**src/rtl/logic_fn_sweeper_if.sv**
```systemverilog
// Bundle of signals between the sweeper, its host and the function under evaluation.
// Latency: none (wires only).
// Backpressure: none; start is level-sampled and ignored while a sweep is in progress.
// The slave modport is the sweeper's view. The master modport is the host and function
// side: it drives start, f_in and expected, and observes the results.
// Macro SWEEP_COMPARE_EN adds expected, err_count and mismatch.
interface logic_fn_sweeper_if;
   logic        start;
   logic        f_in;
   logic [3:0]  abcd;
   logic [15:0] truth;
   logic        busy;
   logic        done;
`ifdef SWEEP_COMPARE_EN
   logic [15:0] expected;
   logic [4:0]  err_count;
   logic        mismatch;

   modport slave  (input  start, f_in, expected,
                   output abcd, truth, busy, done, err_count, mismatch);
   modport master (output start, f_in, expected,
                   input  abcd, truth, busy, done, err_count, mismatch);
`else
   modport slave  (input  start, f_in,
                   output abcd, truth, busy, done);
   modport master (output start, f_in,
                   input  abcd, truth, busy, done);
`endif
endinterface

```
**src/rtl/logic_fn_sweeper.sv**
```systemverilog
// Sweeps a 4-input function over all 16 vectors and captures F into a truth table.
// Latency: 16*(SETTLE+1) busy cycles from the accept edge, then a one-cycle done pulse.
// Backpressure: start is accepted only in IDLE; a start seen in RUN or DONE is dropped.
// Ports:
//   i_clk, i_rst : clock and synchronous active-high reset
//   io_sw        : slave side of logic_fn_sweeper_if (start, f_in, abcd, truth, busy, done,
//                  plus expected/err_count/mismatch when SWEEP_COMPARE_EN is defined)
// Parameter SETTLE (0..15) sets the extra hold cycles per vector before F is sampled.
// Macro SWEEP_COMPARE_EN enables the compare stage against a table latched at accept.
module logic_fn_sweeper #(
   parameter int unsigned SETTLE = 1
) (
   input  logic                 i_clk,
   input  logic                 i_rst,
   logic_fn_sweeper_if.slave    io_sw
);

   localparam logic [3:0] SETTLE_C = 4'(SETTLE);

   typedef enum logic [1:0] {
      S_IDLE = 2'd0,
      S_RUN  = 2'd1,
      S_DONE = 2'd2
   } state_t;

   state_t      r_state;
   state_t      w_state_nxt;

   logic [3:0]  r_idx;
   logic [3:0]  r_settle_cnt;
   logic [3:0]  r_abcd;
   logic [15:0] r_truth;
   logic        r_busy;
   logic        r_done;

   logic        w_accept;
   logic        w_sample;
   logic        w_last;

   // ---------------- state register ----------------
   always_ff @(posedge i_clk) begin
      if (i_rst) begin
         r_state <= S_IDLE;
      end else begin
         r_state <= w_state_nxt;
      end
   end

   // ---------------- next state and strobes ----------------
   always_comb begin
      w_state_nxt = r_state;
      w_accept    = 1'b0;
      w_sample    = 1'b0;
      w_last      = 1'b0;
      case (r_state)
         S_IDLE: begin
            if (io_sw.start) begin
               w_accept    = 1'b1;
               w_state_nxt = S_RUN;
            end
         end
         S_RUN: begin
            // F is sampled once the hold count for the current vector has run out.
            if (r_settle_cnt == 4'd0) begin
               w_sample = 1'b1;
               if (r_idx == 4'd15) begin
                  w_last      = 1'b1;
                  w_state_nxt = S_DONE;
               end
            end
         end
         S_DONE: begin
            w_state_nxt = S_IDLE;
         end
         default: begin
            w_state_nxt = S_IDLE;
         end
      endcase
   end

   // ---------------- sweep datapath ----------------
   always_ff @(posedge i_clk) begin
      if (i_rst) begin
         r_idx        <= 4'd0;
         r_settle_cnt <= 4'd0;
         r_abcd       <= 4'd0;
         r_truth      <= 16'd0;
         r_busy       <= 1'b0;
         r_done       <= 1'b0;
      end else begin
         // done is the cycle right after the last sample, so it follows w_last directly.
         r_done <= w_last;
         if (w_accept) begin
            r_busy       <= 1'b1;
            r_idx        <= 4'd0;
            r_abcd       <= 4'd0;
            r_settle_cnt <= SETTLE_C;
            r_truth      <= 16'd0;
         end else if (r_state == S_RUN) begin
            if (!w_sample) begin
               r_settle_cnt <= r_settle_cnt - 4'd1;
            end else begin
               r_truth[r_idx] <= io_sw.f_in;
               if (w_last) begin
                  r_busy <= 1'b0;
               end else begin
                  // abcd moves together with idx so the function sees a clean registered step.
                  r_idx        <= r_idx + 4'd1;
                  r_abcd       <= r_idx + 4'd1;
                  r_settle_cnt <= SETTLE_C;
               end
            end
         end
      end
   end

   assign io_sw.abcd  = r_abcd;
   assign io_sw.truth = r_truth;
   assign io_sw.busy  = r_busy;
   assign io_sw.done  = r_done;

`ifdef SWEEP_COMPARE_EN
   // ---------------- compare stage ----------------
   logic [15:0] r_expected;
   logic [4:0]  r_err_count;
   logic        r_mismatch;
   logic [4:0]  w_err_nxt;

   assign w_err_nxt = r_err_count + {4'd0, (io_sw.f_in != r_expected[r_idx])};

   always_ff @(posedge i_clk) begin
      if (i_rst) begin
         r_expected  <= 16'd0;
         r_err_count <= 5'd0;
         r_mismatch  <= 1'b0;
      end else if (w_accept) begin
         r_expected  <= io_sw.expected;
         r_err_count <= 5'd0;
         r_mismatch  <= 1'b0;
      end else if (w_sample) begin
         // mismatch tracks the updated count so both are final on the done cycle.
         r_err_count <= w_err_nxt;
         r_mismatch  <= (w_err_nxt != 5'd0);
      end
   end

   assign io_sw.err_count = r_err_count;
   assign io_sw.mismatch  = r_mismatch;
`endif

endmodule

```
**src/flat_wrapper.sv**
```systemverilog
// flat-port wrapper written by rule: the top's interface ports become plain ports
module logic_fn_sweeper_flat 
#(
   parameter int unsigned SETTLE = 1
)
  (i_clk, i_rst, io_sw_start, io_sw_f_in, io_sw_abcd, io_sw_truth, io_sw_busy, io_sw_done);
  logic_fn_sweeper_if io_sw_i ();
  input  logic i_clk;
  input  logic i_rst;
  input wire logic [$bits(io_sw_i.start)-1:0] io_sw_start;
  input wire logic [$bits(io_sw_i.f_in)-1:0] io_sw_f_in;
  output wire logic [$bits(io_sw_i.abcd)-1:0] io_sw_abcd;
  output wire logic [$bits(io_sw_i.truth)-1:0] io_sw_truth;
  output wire logic [$bits(io_sw_i.busy)-1:0] io_sw_busy;
  output wire logic [$bits(io_sw_i.done)-1:0] io_sw_done;
  assign io_sw_i.start = io_sw_start;
  assign io_sw_i.f_in = io_sw_f_in;
  assign io_sw_abcd = io_sw_i.abcd;
  assign io_sw_truth = io_sw_i.truth;
  assign io_sw_busy = io_sw_i.busy;
  assign io_sw_done = io_sw_i.done;
  logic_fn_sweeper #(.SETTLE(SETTLE)) u_core (.i_clk(i_clk), .i_rst(i_rst), .io_sw(io_sw_i));
endmodule
```
**config.mk**
```make
export PLATFORM = asap7
export DESIGN_NAME = logic_fn_sweeper_flat
export DESIGN_NICKNAME = d
export VERILOG_FILES = /design/src/rtl/logic_fn_sweeper_if.sv /design/src/rtl/logic_fn_sweeper.sv /design/src/flat_wrapper.sv
export SDC_FILE = /design/constraint.sdc
export NUM_CORES = 1
export LEC_CHECK = 0
export BUFFER_PORTS_ARGS = -buffer_cell BUFx2_ASAP7_75t_R
export CORE_ASPECT_RATIO = 0.5
export CORE_MARGIN = 1
export CORE_UTILIZATION = 50
export CORNER = BC
export DETAILED_ROUTE_END_ITERATION = 10
export PLACE_DENSITY_LB_ADDON = 0.2
export SLEW_MARGIN = 20
export SYNTH_ARGS = -nofsm -noshare
export SYNTH_HDL_FRONTEND = slang
export SYNTH_SLANG_ARGS = --single-unit
```
**constraint.sdc**
```tcl
# times in ps, capacitances in fF
create_clock -name i_clk -period 180 [get_ports i_clk]
set_input_delay 0 -clock i_clk [delete_from_list [all_inputs] [get_ports i_clk]]
set_output_delay 0 -clock i_clk [all_outputs]
set_load 2 [all_outputs]
```
**asap7_excerpts/config.mk**
```make
# Excerpt of asap7/config.mk
# The design's config.mk overrides what is set with ?=.
export DONT_USE_CELLS          = *x1p*_ASAP7* *xp*_ASAP7*
export DONT_USE_CELLS          += SDF* ICG*
export IO_PLACER_H             ?= M4
export IO_PLACER_V             ?= M5
export PLACE_DENSITY ?= 0.60
export MIN_ROUTING_LAYER       ?= M2
export MIN_CLK_ROUTING_LAYER   ?= M4
export MAX_ROUTING_LAYER       ?= M7
```
**asap7_excerpts/tech.lef**
```lef
# Excerpt of asap7/lef/asap7_tech_1x_201209.lef
LAYER M1
  TYPE ROUTING ;
  DIRECTION VERTICAL ;
  PITCH 0.036 ;
  WIDTH 0.018 ;
END M1
LAYER M2
  TYPE ROUTING ;
  DIRECTION HORIZONTAL ;
  WIDTH 0.018 ;
  PITCH 0.045 0.036 ;
END M2
LAYER M3
  TYPE ROUTING ;
  DIRECTION VERTICAL ;
  PITCH 0.036 ;
  WIDTH 0.018 ;
END M3
LAYER M4
  TYPE ROUTING ;
  DIRECTION HORIZONTAL ;
  PITCH 0.048 ;
  WIDTH 0.024 ;
END M4
LAYER M5
  TYPE ROUTING ;
  DIRECTION VERTICAL ;
  PITCH 0.048 ;
  WIDTH 0.024 ;
END M5
LAYER M6
  TYPE ROUTING ;
  DIRECTION HORIZONTAL ;
  PITCH 0.064 ;
  WIDTH 0.032 ;
END M6
LAYER M7
  TYPE ROUTING ;
  DIRECTION VERTICAL ;
  PITCH 0.064 ;
  WIDTH 0.032 ;
  TYPE ROUTING ;
  DIRECTION VERTICAL ;
END M7
# Excerpt of asap7/lef/asap7sc7p5t_28_R_1x_220121a.lef
SITE asap7sc7p5t
  CLASS CORE ;
  SIZE 0.054 BY 0.270 ;
END asap7sc7p5t
```
**asap7_excerpts/setRC.tcl**
```tcl
# Excerpt of asap7/setRC.tcl
# kohm/um and fF/um, for estimates until the routed wires are extracted.
set_layer_rc -layer M2 -resistance 4.62311E-02 -capacitance 1.84542E-01
set_layer_rc -layer M3 -resistance 3.63251E-02 -capacitance 1.53955E-01
set_layer_rc -layer M4 -resistance 2.03083E-02 -capacitance 1.89434E-01
set_layer_rc -layer M5 -resistance 1.93005E-02 -capacitance 1.71593E-01
set_layer_rc -layer M6 -resistance 1.18619E-02 -capacitance 1.76146E-01
set_layer_rc -layer M7 -resistance 1.25311E-02 -capacitance 1.47030E-01
set_wire_rc -signal -resistance 3.23151E-02 -capacitance 1.73323E-01
set_wire_rc -clock -resistance 5.13971E-02 -capacitance 1.44549E-01
```
**asap7_excerpts/cells.lib**
```liberty
/* Excerpt of the cell library that the flow read, with its values unchanged. It holds, for a
   selection of cell families, the type with the most total area after synthesis of run 1. Some
   cells of the worst setup path after synthesis of run 1 are included. Delay tables are given for
   some arcs of that path, cut to the rows and columns near its slews and loads. Where several
   tables fit an arc's edges, the slowest sets its delay; tables that set no delay on this path are
   left out. The other tables are samples, cut to their first index points. All files have the units
   and conditions of the first. Everything else is left out. */
/* asap7/lib/NLDM/asap7sc7p5t_AO_RVT_FF_nldm_211120.lib.gz */
library (asap7sc7p5t_AO_RVT_FF_nldm_211120) {
  delay_model : table_lookup;
  capacitive_load_unit (1,ff);
  leakage_power_unit : "1pW";
  time_unit : "1ps";
  voltage_unit : "1V";
  nom_temperature : 0;
  nom_voltage : 0.77;
  operating_conditions (PVT_0P77V_0C) {
    process : 1;
    temperature : 0;
    voltage : 0.77;
  }
  lu_table_template (delay_template_7x7_x1) {
    variable_1 : input_net_transition;
    variable_2 : total_output_net_capacitance;
  }
  cell (AO21x1_ASAP7_75t_R) {
    area : 0.08748;
    leakage_power () {
      value : 82.0151;
    }
    pin (Y) {
      direction : output;
      function : "(A1 * A2) + (B)";
      max_capacitance : 46.08;
      timing () {
        related_pin : "A2";
        timing_sense : positive_unate;
        timing_type : combinational;
        cell_rise (delay_template_7x7_x1) {
          index_1 ("10, 20, 40, 80");
          index_2 ("0.72, 1.44");
          values ( \
            "13.773, 16.0403", \
            "15.9433, 18.2661", \
            "18.6427, 20.9522", \
            "22.2918, 24.644" \
          );
        }
      }
    }
    pin (A1) {
      direction : input;
      capacitance : 0.620008;
    }
    pin (A2) {
      direction : input;
      capacitance : 0.634173;
    }
    pin (B) {
      direction : input;
      capacitance : 0.634463;
    }
  }
}
/* asap7/lib/NLDM/asap7sc7p5t_OA_RVT_FF_nldm_211120.lib.gz */
library (asap7sc7p5t_OA_RVT_FF_nldm_211120) {
  lu_table_template (delay_template_7x7_x1) {
    variable_1 : input_net_transition;
    variable_2 : total_output_net_capacitance;
  }
  power_lut_template (power_template_7x7_x1) {
    variable_1 : input_transition_time;
    variable_2 : total_output_net_capacitance;
  }
  cell (OA211x2_ASAP7_75t_R) {
    area : 0.11664;
    leakage_power () {
      value : 109.87;
    }
    pin (Y) {
      direction : output;
      function : "(A1 * B * C) + (A2 * B * C)";
      max_capacitance : 92.16;
      timing () {
        related_pin : "B";
        timing_sense : positive_unate;
        timing_type : combinational;
        when : "(A1 * !A2 * C)";
        cell_rise (delay_template_7x7_x1) {
          index_1 ("5, 10");
          index_2 ("1.44, 2.88, 5.76");
          values ( \
            "19.9853, 22.859, 27.6357", \
            "21.0047, 23.8775, 28.6563" \
          );
        }
      }
      internal_power () {
        related_pin : "C";
        when : "(!A1 * A2 * B)";
        rise_power (power_template_7x7_x1) {
          index_1 ("5, 10");
          index_2 ("1.44, 2.88, 5.76");
          values ( \
            "0.241871, 0.248194, 0.257926", \
            "0.239628, 0.245737, 0.255553" \
          );
        }
      }
    }
    pin (A1) {
      direction : input;
      capacitance : 0.541166;
    }
    pin (A2) {
      direction : input;
      capacitance : 0.570419;
    }
    pin (B) {
      direction : input;
      capacitance : 0.437017;
    }
    pin (C) {
      direction : input;
      capacitance : 0.447261;
    }
  }
}
/* asap7/lib/NLDM/asap7sc7p5t_SIMPLE_RVT_FF_nldm_211120.lib.gz */
library (asap7sc7p5t_SIMPLE_RVT_FF_nldm_250407) {
  lu_table_template (delay_template_7x7) {
    variable_1 : input_net_transition;
    variable_2 : total_output_net_capacitance;
  }
  cell (AND4x1_ASAP7_75t_R) {
    area : 0.10206;
    pin (Y) {
      direction : output;
      function : "(A * B * C * D)";
      max_capacitance : 46.08;
      timing () {
        related_pin : "A";
        timing_sense : positive_unate;
        timing_type : combinational;
        cell_rise (delay_template_7x7) {
          index_1 ("20, 40, 80");
          index_2 ("2.88, 5.76");
          values ( \
            "30.4707, 38.8797", \
            "34.4487, 42.9974", \
            "39.8546, 48.3928" \
          );
        }
      }
    }
    pin (A) {
      direction : input;
      capacitance : 0.65759;
    }
    pin (B) {
      direction : input;
      capacitance : 0.613859;
    }
    pin (C) {
      direction : input;
      capacitance : 0.612111;
    }
    pin (D) {
      direction : input;
      capacitance : 0.630056;
    }
  }
}
/* asap7/lib/NLDM/asap7sc7p5t_SEQ_RVT_FF_nldm_220123.lib */
library (asap7sc7p5t_SEQ_RVT_FF_nldm_220123) {
  lu_table_template (delay_template_7x7) {
    variable_1 : input_net_transition;
    variable_2 : total_output_net_capacitance;
  }
  power_lut_template (passive_power_template_7x1) {
    variable_1 : input_transition_time;
  }
  cell (DFFHQNx1_ASAP7_75t_R) {
    area : 0.2916;
    leakage_power () {
      value : 150.698;
    }
    pin (QN) {
      direction : output;
      function : "IQN";
      max_capacitance : 46.08;
      timing () {
        related_pin : "CLK";
        timing_sense : non_unate;
        timing_type : rising_edge;
        cell_rise (delay_template_7x7) {
          index_1 ("5, 10");
          index_2 ("2.88, 5.76");
          values ( \
            "42.5329, 51.6495", \
            "44.0722, 53.2093" \
          );
        }
      }
    }
    pin (CLK) {
      direction : input;
      capacitance : 0.52201;
      internal_power () {
        when : "(!D * !QN)";
        fall_power (passive_power_template_7x1) {
          index_1 ("5, 10, 20");
          values ( \
            "0.729938, 0.724046, 0.718802" \
          );
        }
      }
    }
    pin (D) {
      direction : input;
      capacitance : 0.62135;
    }
    ff (IQN,IQNN) {
      clocked_on : "CLK";
      next_state : "!D";
    }
  }
}
```
### Use of the excerpt's cells after synthesis of run 1

Instances and area
* DFFHQNx1: count 28, area of all instances 8.165 um^2
* OA211x2: count 18, area of all instances 2.100 um^2
* AO21x1: count 17, area of all instances 1.487 um^2
* AND4x1: count 1, area of all instances 0.102 um^2
* types not in the excerpt (19): count 90, area of all instances 7.494 um^2
* all cells: count 154, area of all instances 19.348 um^2

### Worst setup path after synthesis of run 1, arc by arc

Ideal clock, no wire load.

* path kind: reg2reg
* launch clock arrival: 0.0 ps

Arc by arc
* DFFHQNx1: pins CLK to QN, transitions rise to rise, slew at the input 0.0 ps, fanout 6, load capacitance 4.17 fF, cell delay 45.1 ps, output arrival 45.1 ps
* AND4x1: pins A to Y, transitions rise to rise, slew at the input 33.1 ps, fanout 8, load capacitance 4.71 fF, cell delay 38.5 ps, output arrival 83.5 ps
* AND5x1: pins E to Y, transitions rise to rise, slew at the input 33.7 ps, fanout 5, load capacitance 3.57 fF, cell delay 39.9 ps, output arrival 123.4 ps
* AO21x1: pins A2 to Y, transitions rise to rise, slew at the input 28.8 ps, fanout 1, load capacitance 0.44 fF, cell delay 16.2 ps, output arrival 139.6 ps
* OA211x2: pins B to Y, transitions rise to rise, slew at the input 6.7 ps, fanout 1, load capacitance 0.62 fF, cell delay 18.7 ps, output arrival 158.3 ps

* arrival time: 158.3 ps
* required time: 164.8 ps
* setup slack: 6.5 ps

==> flow_metrics.py, run 1 <==
metrics = {
    "worst_setup_path": {
        "crit_arrival_ps": 202,
        "worst-path-buf-inv": 0,
        "start_kind": "register",
        "slowest_delay_ps": 51,
        "cp_cell_sequence": "AND4x1, AND5x1, AO21x1, OA211x2",
        "reg2reg_to": "u_core.io_sw.truth[12]",
        "cp-end-kind": "register",
        "critPathKind": "reg2reg",
        "crit_slowest_cell": "DFFHQNx1",
        "required_ps": 210,
        "r2r_cells": 4,
        "reg2reg_setup_slack_ps": 8,
        "crit_fanout": 5,
        "path_delay_family": "simple AND/OR/NAND/NOR gates",
        "rr_startpoint": "u_core.r_settle_cnt[1]",
    },
    "route": {
        "drc": 0,
        "drt_first_pass_iters": 2,
        "wirelength_um": 352,
        "antenna_left": 0,
        "routedLengthm2_um": 143,
        "wl_per_cell_um": 1.61,
        "via_per_inst": 6.75,
        "route.vias.total": 1478,
        "drtIter0Drc": 24,
        "routed-wl-m3_um": 163,
        "wl_m4_um": 37,
    },
    "global_routing": {
        "grt_overflow": 0,
        "first_global_vias": 1378,
        "track_usage_pct": 6.66,
        "grt_max_degree": 21,
        "grt_first_pass_wirelength_um": 597,
    },
    "power": {
        "switchingPower_mw": 0.106,
        "leakage_nw": 15.2,
        "switching_share_pct": 27.0,
        "combPwrFrac_pct": 13.2,
        "cellPowerDensity_nw_per_um2": 17400,
        "p_seq_share_pct": 61.3,
        "vdd_drop_max_v": 0.00444,
        "clockPowerShare_pct": 25.5,
        "total_power_mw": 0.394,
        "internal-power_mw": 0.287,
    },
    "timing": {
        "tns_ps": 0,
        "min_period_ps": 172,
        "finalClockSkew_ps": 5.97,
        "whs_ps": 3.42,
        "rsz0062_at_grt": "no",
        "slew_headroom_pct": 86.5,
        "min_period_over_period_pct": 95.6,
        "tightest_slew_ps": 43.0,
        "setup_viol_count_final": 0,
        "hold_viol_final": 0,
        "finalMaxSlewViolations": 0,
        "max_freq_mhz": 5810,
    },
    "final_layout": {
        "final_cell_mix": "35 x BUFx2, 28 x INVx1, 28 x DFFHQNx1",
        "drive_gt1_share_pct": 38.6,
        "n_antenna_cell": 0,
        "nFillCells": 202,
        "post-route-cell-area_um2": 22.6,
        "mostFrequentLayoutCell": "BUFx2",
        "nets": 194,
        "area_growth_syn_to_layout_pct": 16.7,
    },
    "run": {
        "maxCapViolations": 0,
    },
    "floorplan": {
        "die-area_um2": 69.1,
        "ioPinCount": 26,
        "num_rows": 15,
        "die_y_um": 6.40,
        "start_util_pct": 54.6,
        "core_area_um2": 35.4,
        "die_w_um": 10.8,
    },
    "yosys": {
        "synthCells": 154,
        "synth_seq_cells": 28,
        "syn-cell-area_um2": 19.3,
        "syn_avg_cell_area_um2": 0.126,
        "yosysSeqAreaShare_pct": 42.2,
        "ys_types": 23,
        "yosysWarnings": 1,
        "synth_fp_nets": 158,
    },
    "clock_network": {
        "clockBufferDepth": 2,
        "numCtsBuffers": 3,
        "clock_sink_count": 28,
        "ctsHoldBuffers": 7,
        "cts.repair.resized": 0,
        "cts_tree": "done",
        "clk_pin_slew_ps": 35,
        "root_buffer": "BUFx2",
        "post-cts-setup-buffer-count": 0,
        "clk-insertion-delay-late_ps": 41,
        "htreeDepth": 1,
    },
    "hold_path": {
        "min_to": "u_core.r_settle_cnt[1]",
        "min_from": "io_sw_start",
        "min_path_cells": 5,
        "hp-class": "in2reg",
    },
    "placement": {
        "dpl_cell_area_um2": 21.8,
        "gp_congestion": 0.519,
        "dpl.hpwl_um": 280,
        "port-buffer-count": 25,
    },
    "run_status": {
        "status": "finished, final reports clean",
    },
}
## metrics by stage
stage	utilization, %	instances	setup slack, ps
after global placement	61.4	208	13.0
after CTS	63.7	219	10.3
final	63.7	219	7.87
after detailed placement	61.4	208	11.2
after floorplan	-	154	6.47
after global routing	63.7	219	6.14
## worst max path at each step
stage                                 from                      to  slack (ps)  depth (start not counted)
global route        u_core.r_settle_cnt[0]  u_core.io_sw.truth[14]           6                          4
detailed placement  u_core.r_settle_cnt[0]  u_core.io_sw.truth[14]          11                          4
CTS                 u_core.r_settle_cnt[0]  u_core.io_sw.truth[14]          10                          4
global placement    u_core.r_settle_cnt[0]  u_core.io_sw.truth[13]          13                          4
floorplan           u_core.r_settle_cnt[0]  u_core.io_sw.truth[13]           6                          4
finish              u_core.r_settle_cnt[1]  u_core.io_sw.truth[12]           8                          4
## logic make-up (layout without fill, tap and decap cells)
group / after synthesis / in the layout / share of synthesized area, %
simple gates: 47 / 47 / 23.4
flops: 28 / 28 / 42.2
compound gates: 43 / 43 / 23.4
buf+inv: 36 / 71 / 10.9
## flip-flops by register name, indices dropped and copies added (netlist names)
register / flops
u_core.io_sw.busy: 1
u_core.io_sw.done: 1
u_core.r_state: 2
u_core.io_sw.truth: 16
u_core.r_idx: 4
u_core.r_settle_cnt: 4
## synth_stat cells (all sizes together)
library cell | number | area (um2)
OA211 | 18 | 2.10
AND2 | 6 | 0.583
AOI21 | 3 | 0.350
OAI21 | 1 | 0.117
NAND3 | 1 | 0.160
OA21 | 3 | 0.306
OR4 | 2 | 0.204
AND3 | 4 | 0.350
INV | 28 | 1.22
AND4 | 3 | 0.335
NAND2 | 10 | 0.875
OR5 | 1 | 0.131
OR3 | 10 | 0.875
AND5 | 5 | 0.583
DFFHQN | 28 | 8.16
AOI211 | 1 | 0.175
AO21 | 17 | 1.49
NOR2 | 5 | 0.437
BUF | 8 | 0.889
## worst register-to-register path: cells and delay by family (launching register included)
| kind | cells | stage delay, ps |
|---|---|---|
| AO/OA/AOI/OAI | 2 | 37 |
| flip-flops | 1 | 51 |
| AND/OR/NAND/NOR | 2 | 75 |
## power by group through the flow
stage	combinational [mW]	clock [mW]	sequential, mW
after CTS	0.0520	0.102	0.241
after detailed placement	0.0483	0	0.250
after global placement	0.0476	0	0.250
after floorplan	0.0387	0	0.251
after global routing	0.0544	0.106	0.242
final	0.0519	0.100	0.241
## cell type report
cell class	count	area [um2]	share of cell area [%]
clock buffer	3	0.219	0.969
clock inverter	1	0.0729	0.323
inverter	28	1.22	5.43
multi-input combinational	90	9.07	40.2
sequential	28	8.16	36.2
tap	30	0.875	3.88
timing repair buffer	39	2.95	13.0
## metal layers
metal | GRT usage [%] | vias up | part of all wire [%]
M5 | 1.18 | 0 | 2.3
M4 | 3.02 | 15 | 11
M1 | - | 600 | -
M3 | 12.8 | 90 | 46
M7 | 0 | - | 0
M6 | 0 | 0 | 0
M2 | 15.6 | 773 | 41
Power figures use the tool's default switching activity.
==> run 2: changes to the inputs <==
ABC_AREA = 1   (was not set)
CORE_UTILIZATION = 51   (was 50)
PLACE_DENSITY = 0.8   (was not set)
PLACE_DENSITY_LB_ADDON = not set   (was 0.2)
==> run 2 against run 1 <==
Compared with the run above:
- clock-buffer cell count is 1 higher
- area after synthesis up 14%
- sequential share of layout area down 4.3 points
- via count increased by 0.20%
- largest cell class unchanged
- critical endpoint is now u_core.r_settle_cnt[0]
- die area grew 8.6%
==> flow_metrics.py, run 2 <==
metrics = {
    "floorplan": {
        "die_w_um": 11.3,
        "num_rows": 16,
        "core_area_um2": 39.9,
        "start_util_pct": 55.2,
        "ioPinCount": 26,
        "die-area_um2": 75.0,
        "die_y_um": 6.65,
    },
    "yosys": {
        "synth_fp_nets": 184,
        "syn_avg_cell_area_um2": 0.122,
        "synth_top_area_share_pct": 37.1,
        "synth.most_common_cell": "INVx1",
        "yosysTopAreaCell": "DFFHQNx1",
        "synth_seq_cells": 28,
        "synthTopCellsByArea": "DFFHQNx1 37%, AOI21x1 12%, NOR2x1 12%",
        "syn-cell-area_um2": 22.0,
        "async_flop_share_pct": 0,
        "ys_types": 20,
        "synth_compound_area_share_pct": 25.3,
        "synth_comb_area_leader": "simple AND/OR/NAND/NOR gates",
        "synth_fa_ha_area_share_pct": 0,
        "synth-xor-area-share_pct": 0.728,
        "yosysSeqAreaShare_pct": 37.1,
        "ys.flop_type": "DFFHQNx1",
        "synth_commonest_cells": "32 x INVx1, 29 x NOR2x1, 28 x DFFHQNx1",
        "yosysWarnings": 1,
        "yosys.area_share.simple_pct": 28.1,
        "synthCells": 180,
    },
    "timing": {
        "tightest_slew_ps": 71.7,
        "setup_viol_count_final": 0,
        "rsz0062_at_grt": "no",
        "min_period_over_period_pct": 95.5,
        "slew_headroom_pct": 77.6,
        "min_period_ps": 172,
        "hold_viol_final": 0,
        "finalMaxSlewViolations": 0,
        "tns_ps": 0,
        "finalClockSkew_ps": 3.09,
        "max_freq_mhz": 5820,
    },
    "run": {
        "maxCapViolations": 0,
    },
    "final_layout": {
        "nets": 222,
        "largest_reg_flops": 16,
        "n_antenna_cell": 0,
        "drive_gt1_share_pct": 25.8,
        "area_growth_syn_to_layout_pct": 16.5,
        "post-route-cell-area_um2": 25.6,
        "final_cell_mix": "32 x INVx1, 32 x BUFx2, 29 x NOR2x1",
    },
    "route": {
        "drc": 0,
        "routedLengthm2_um": 134,
        "antenna_left": 0,
        "route.vias.total": 1481,
        "drtIter0Drc": 31,
        "wl_per_cell_um": 1.39,
        "wl_m4_um": 23,
        "routed-wl-m3_um": 172,
        "wirelength_um": 346,
        "drt_first_pass_iters": 2,
        "via_per_inst": 5.95,
    },
    "global_routing": {
        "use_m4_pct": 2.35,
        "m2_usage_pct": 13.1,
        "grt_max_degree": 17,
        "grt_overflow": 0,
        "m3_usage_pct": 13.6,
        "top_usage_layer": "M3",
        "track_usage_pct": 6.42,
        "first_global_vias": 1535,
        "grt_first_pass_wirelength_um": 619,
    },
    "power": {
        "leakage_nw": 15.7,
        "vdd_drop_max_v": 0.00434,
        "cellPowerDensity_nw_per_um2": 16700,
        "total_power_mw": 0.428,
    },
    "clock_network": {
        "clk-insertion-delay-late_ps": 38,
        "numCtsBuffers": 3,
        "clockBufferDepth": 2,
        "cts_tree": "done",
        "htreeDepth": 1,
        "post-cts-setup-buffer-count": 0,
        "root_buffer": "BUFx2",
        "clk_pin_slew_ps": 35,
        "clock_sink_count": 28,
    },
    "worst_setup_path": {
        "path_delay_family": "simple AND/OR/NAND/NOR gates",
        "crit_slowest_cell": "DFFHQNx1",
        "start_kind": "register",
        "slowest_delay_ps": 55,
        "crit_fanout": 8,
        "cp_cell_sequence": "NOR2x1, AND2x2, AOI21x1, OR2x4, AOI21x1",
        "worst-path-buf-inv": 0,
        "crit_arrival_ps": 202,
        "critPathKind": "reg2reg",
        "required_ps": 210,
        "crit_top_cell": "AOI21x1",
        "cp-end-kind": "register",
    },
    "placement": {
        "dpl.hpwl_um": 276,
        "dpl_cell_area_um2": 25.0,
        "gp_congestion": 0.511,
        "port-buffer-count": 25,
    },
    "hold_path": {
        "hp-class": "in2reg",
    },
    "run_status": {
        "status": "finished, final reports clean",
    },
}
[run 2: cell count changes in the layout (fill, tap and decap cells not counted), sizes merged, moves of 12 or more]
| cell | change |
|---|---|
| OAI21 | +16 |
| OA211 | -18 |
| NOR2 | +25 |
| AOI21 | +19 |
| NAND2 | +13 |
| AO21 | -12 |
[run 2: worst reg2reg max path, stage delays in order (launching register included)]
cell	delay (ps)
DFFHQNx1	55
NOR2x1	19
AND2x2	25
AOI21x1	23
OR2x4	34
AOI21x1	9
[run 2: cell families after synthesis]
logic type,after synthesis
AOI/OAI and AO/OA,49
xor gates and xnor gates,1
buffers and inverters,37
DFF,28
and+or+nand+nor,65
[run 2: cell type report]
type | count | area (um2)
Fill cell | 206 | 14.2
Multi-Input combinational cell | 115 | 11.9
Sequential cell | 28 | 8.16
Timing Repair Buffer | 38 | 2.90
Inverter | 32 | 1.40
Tap cell | 32 | 0.933
Clock buffer | 4 | 0.335
[run 2: report_power, final]
group	switching [mW]	total (mW)	internal, mW
registers	0.00401	0.243	0.239
clock network	0.0723	0.109	0.0363
logic	0.0501	0.0768	0.0267
total	0.126	0.428	0.302
[run 2: routing by layer]
metal	up-vias	share of wire [%]
M2	781	39
M5	0	4.3
M6	0	0
M7	-	0
M1	632	-
M4	17	6.6
M3	51	50
[run 2: final timing paths]
| check | startpoint | slack, ps | cells past startpoint | end |
|---|---|---|---|---|
| worst max register to register | u_core.r_idx[2] | 8 | 5 | u_core.r_settle_cnt[0] |
| worst min-delay path | io_sw_f_in | 2 | 3 | u_core.io_sw.truth[3] |
| worst min register to register | u_core.r_settle_cnt[3] | 38 | 1 | u_core.r_settle_cnt[3] |
| worst max-delay path | u_core.r_idx[2] | 8 | 5 | u_core.r_settle_cnt[0] |
[run 2: repair_timing]
| item | 4_1_cts | 5_1_grt |
|---|---|---|
| gates resized for setup | 0 | 0 |
| hold endpoints to repair | 8 | 0 |
| hold buffers | 4 | 0 |
[run 2: stage by stage]
stage,worst slack (ps),util [%],instances,hold WS [ps]
3_5_place_dp,11.4,62.7,241,11.0
2_1_floorplan,2.54,-,180,-5.27
6_report,8.12,64.3,249,1.54
5_1_grt,4.31,64.3,249,0.538
4_1_cts,8.38,64.3,249,0.666
3_3_place_gp,14.8,62.7,241,10.1
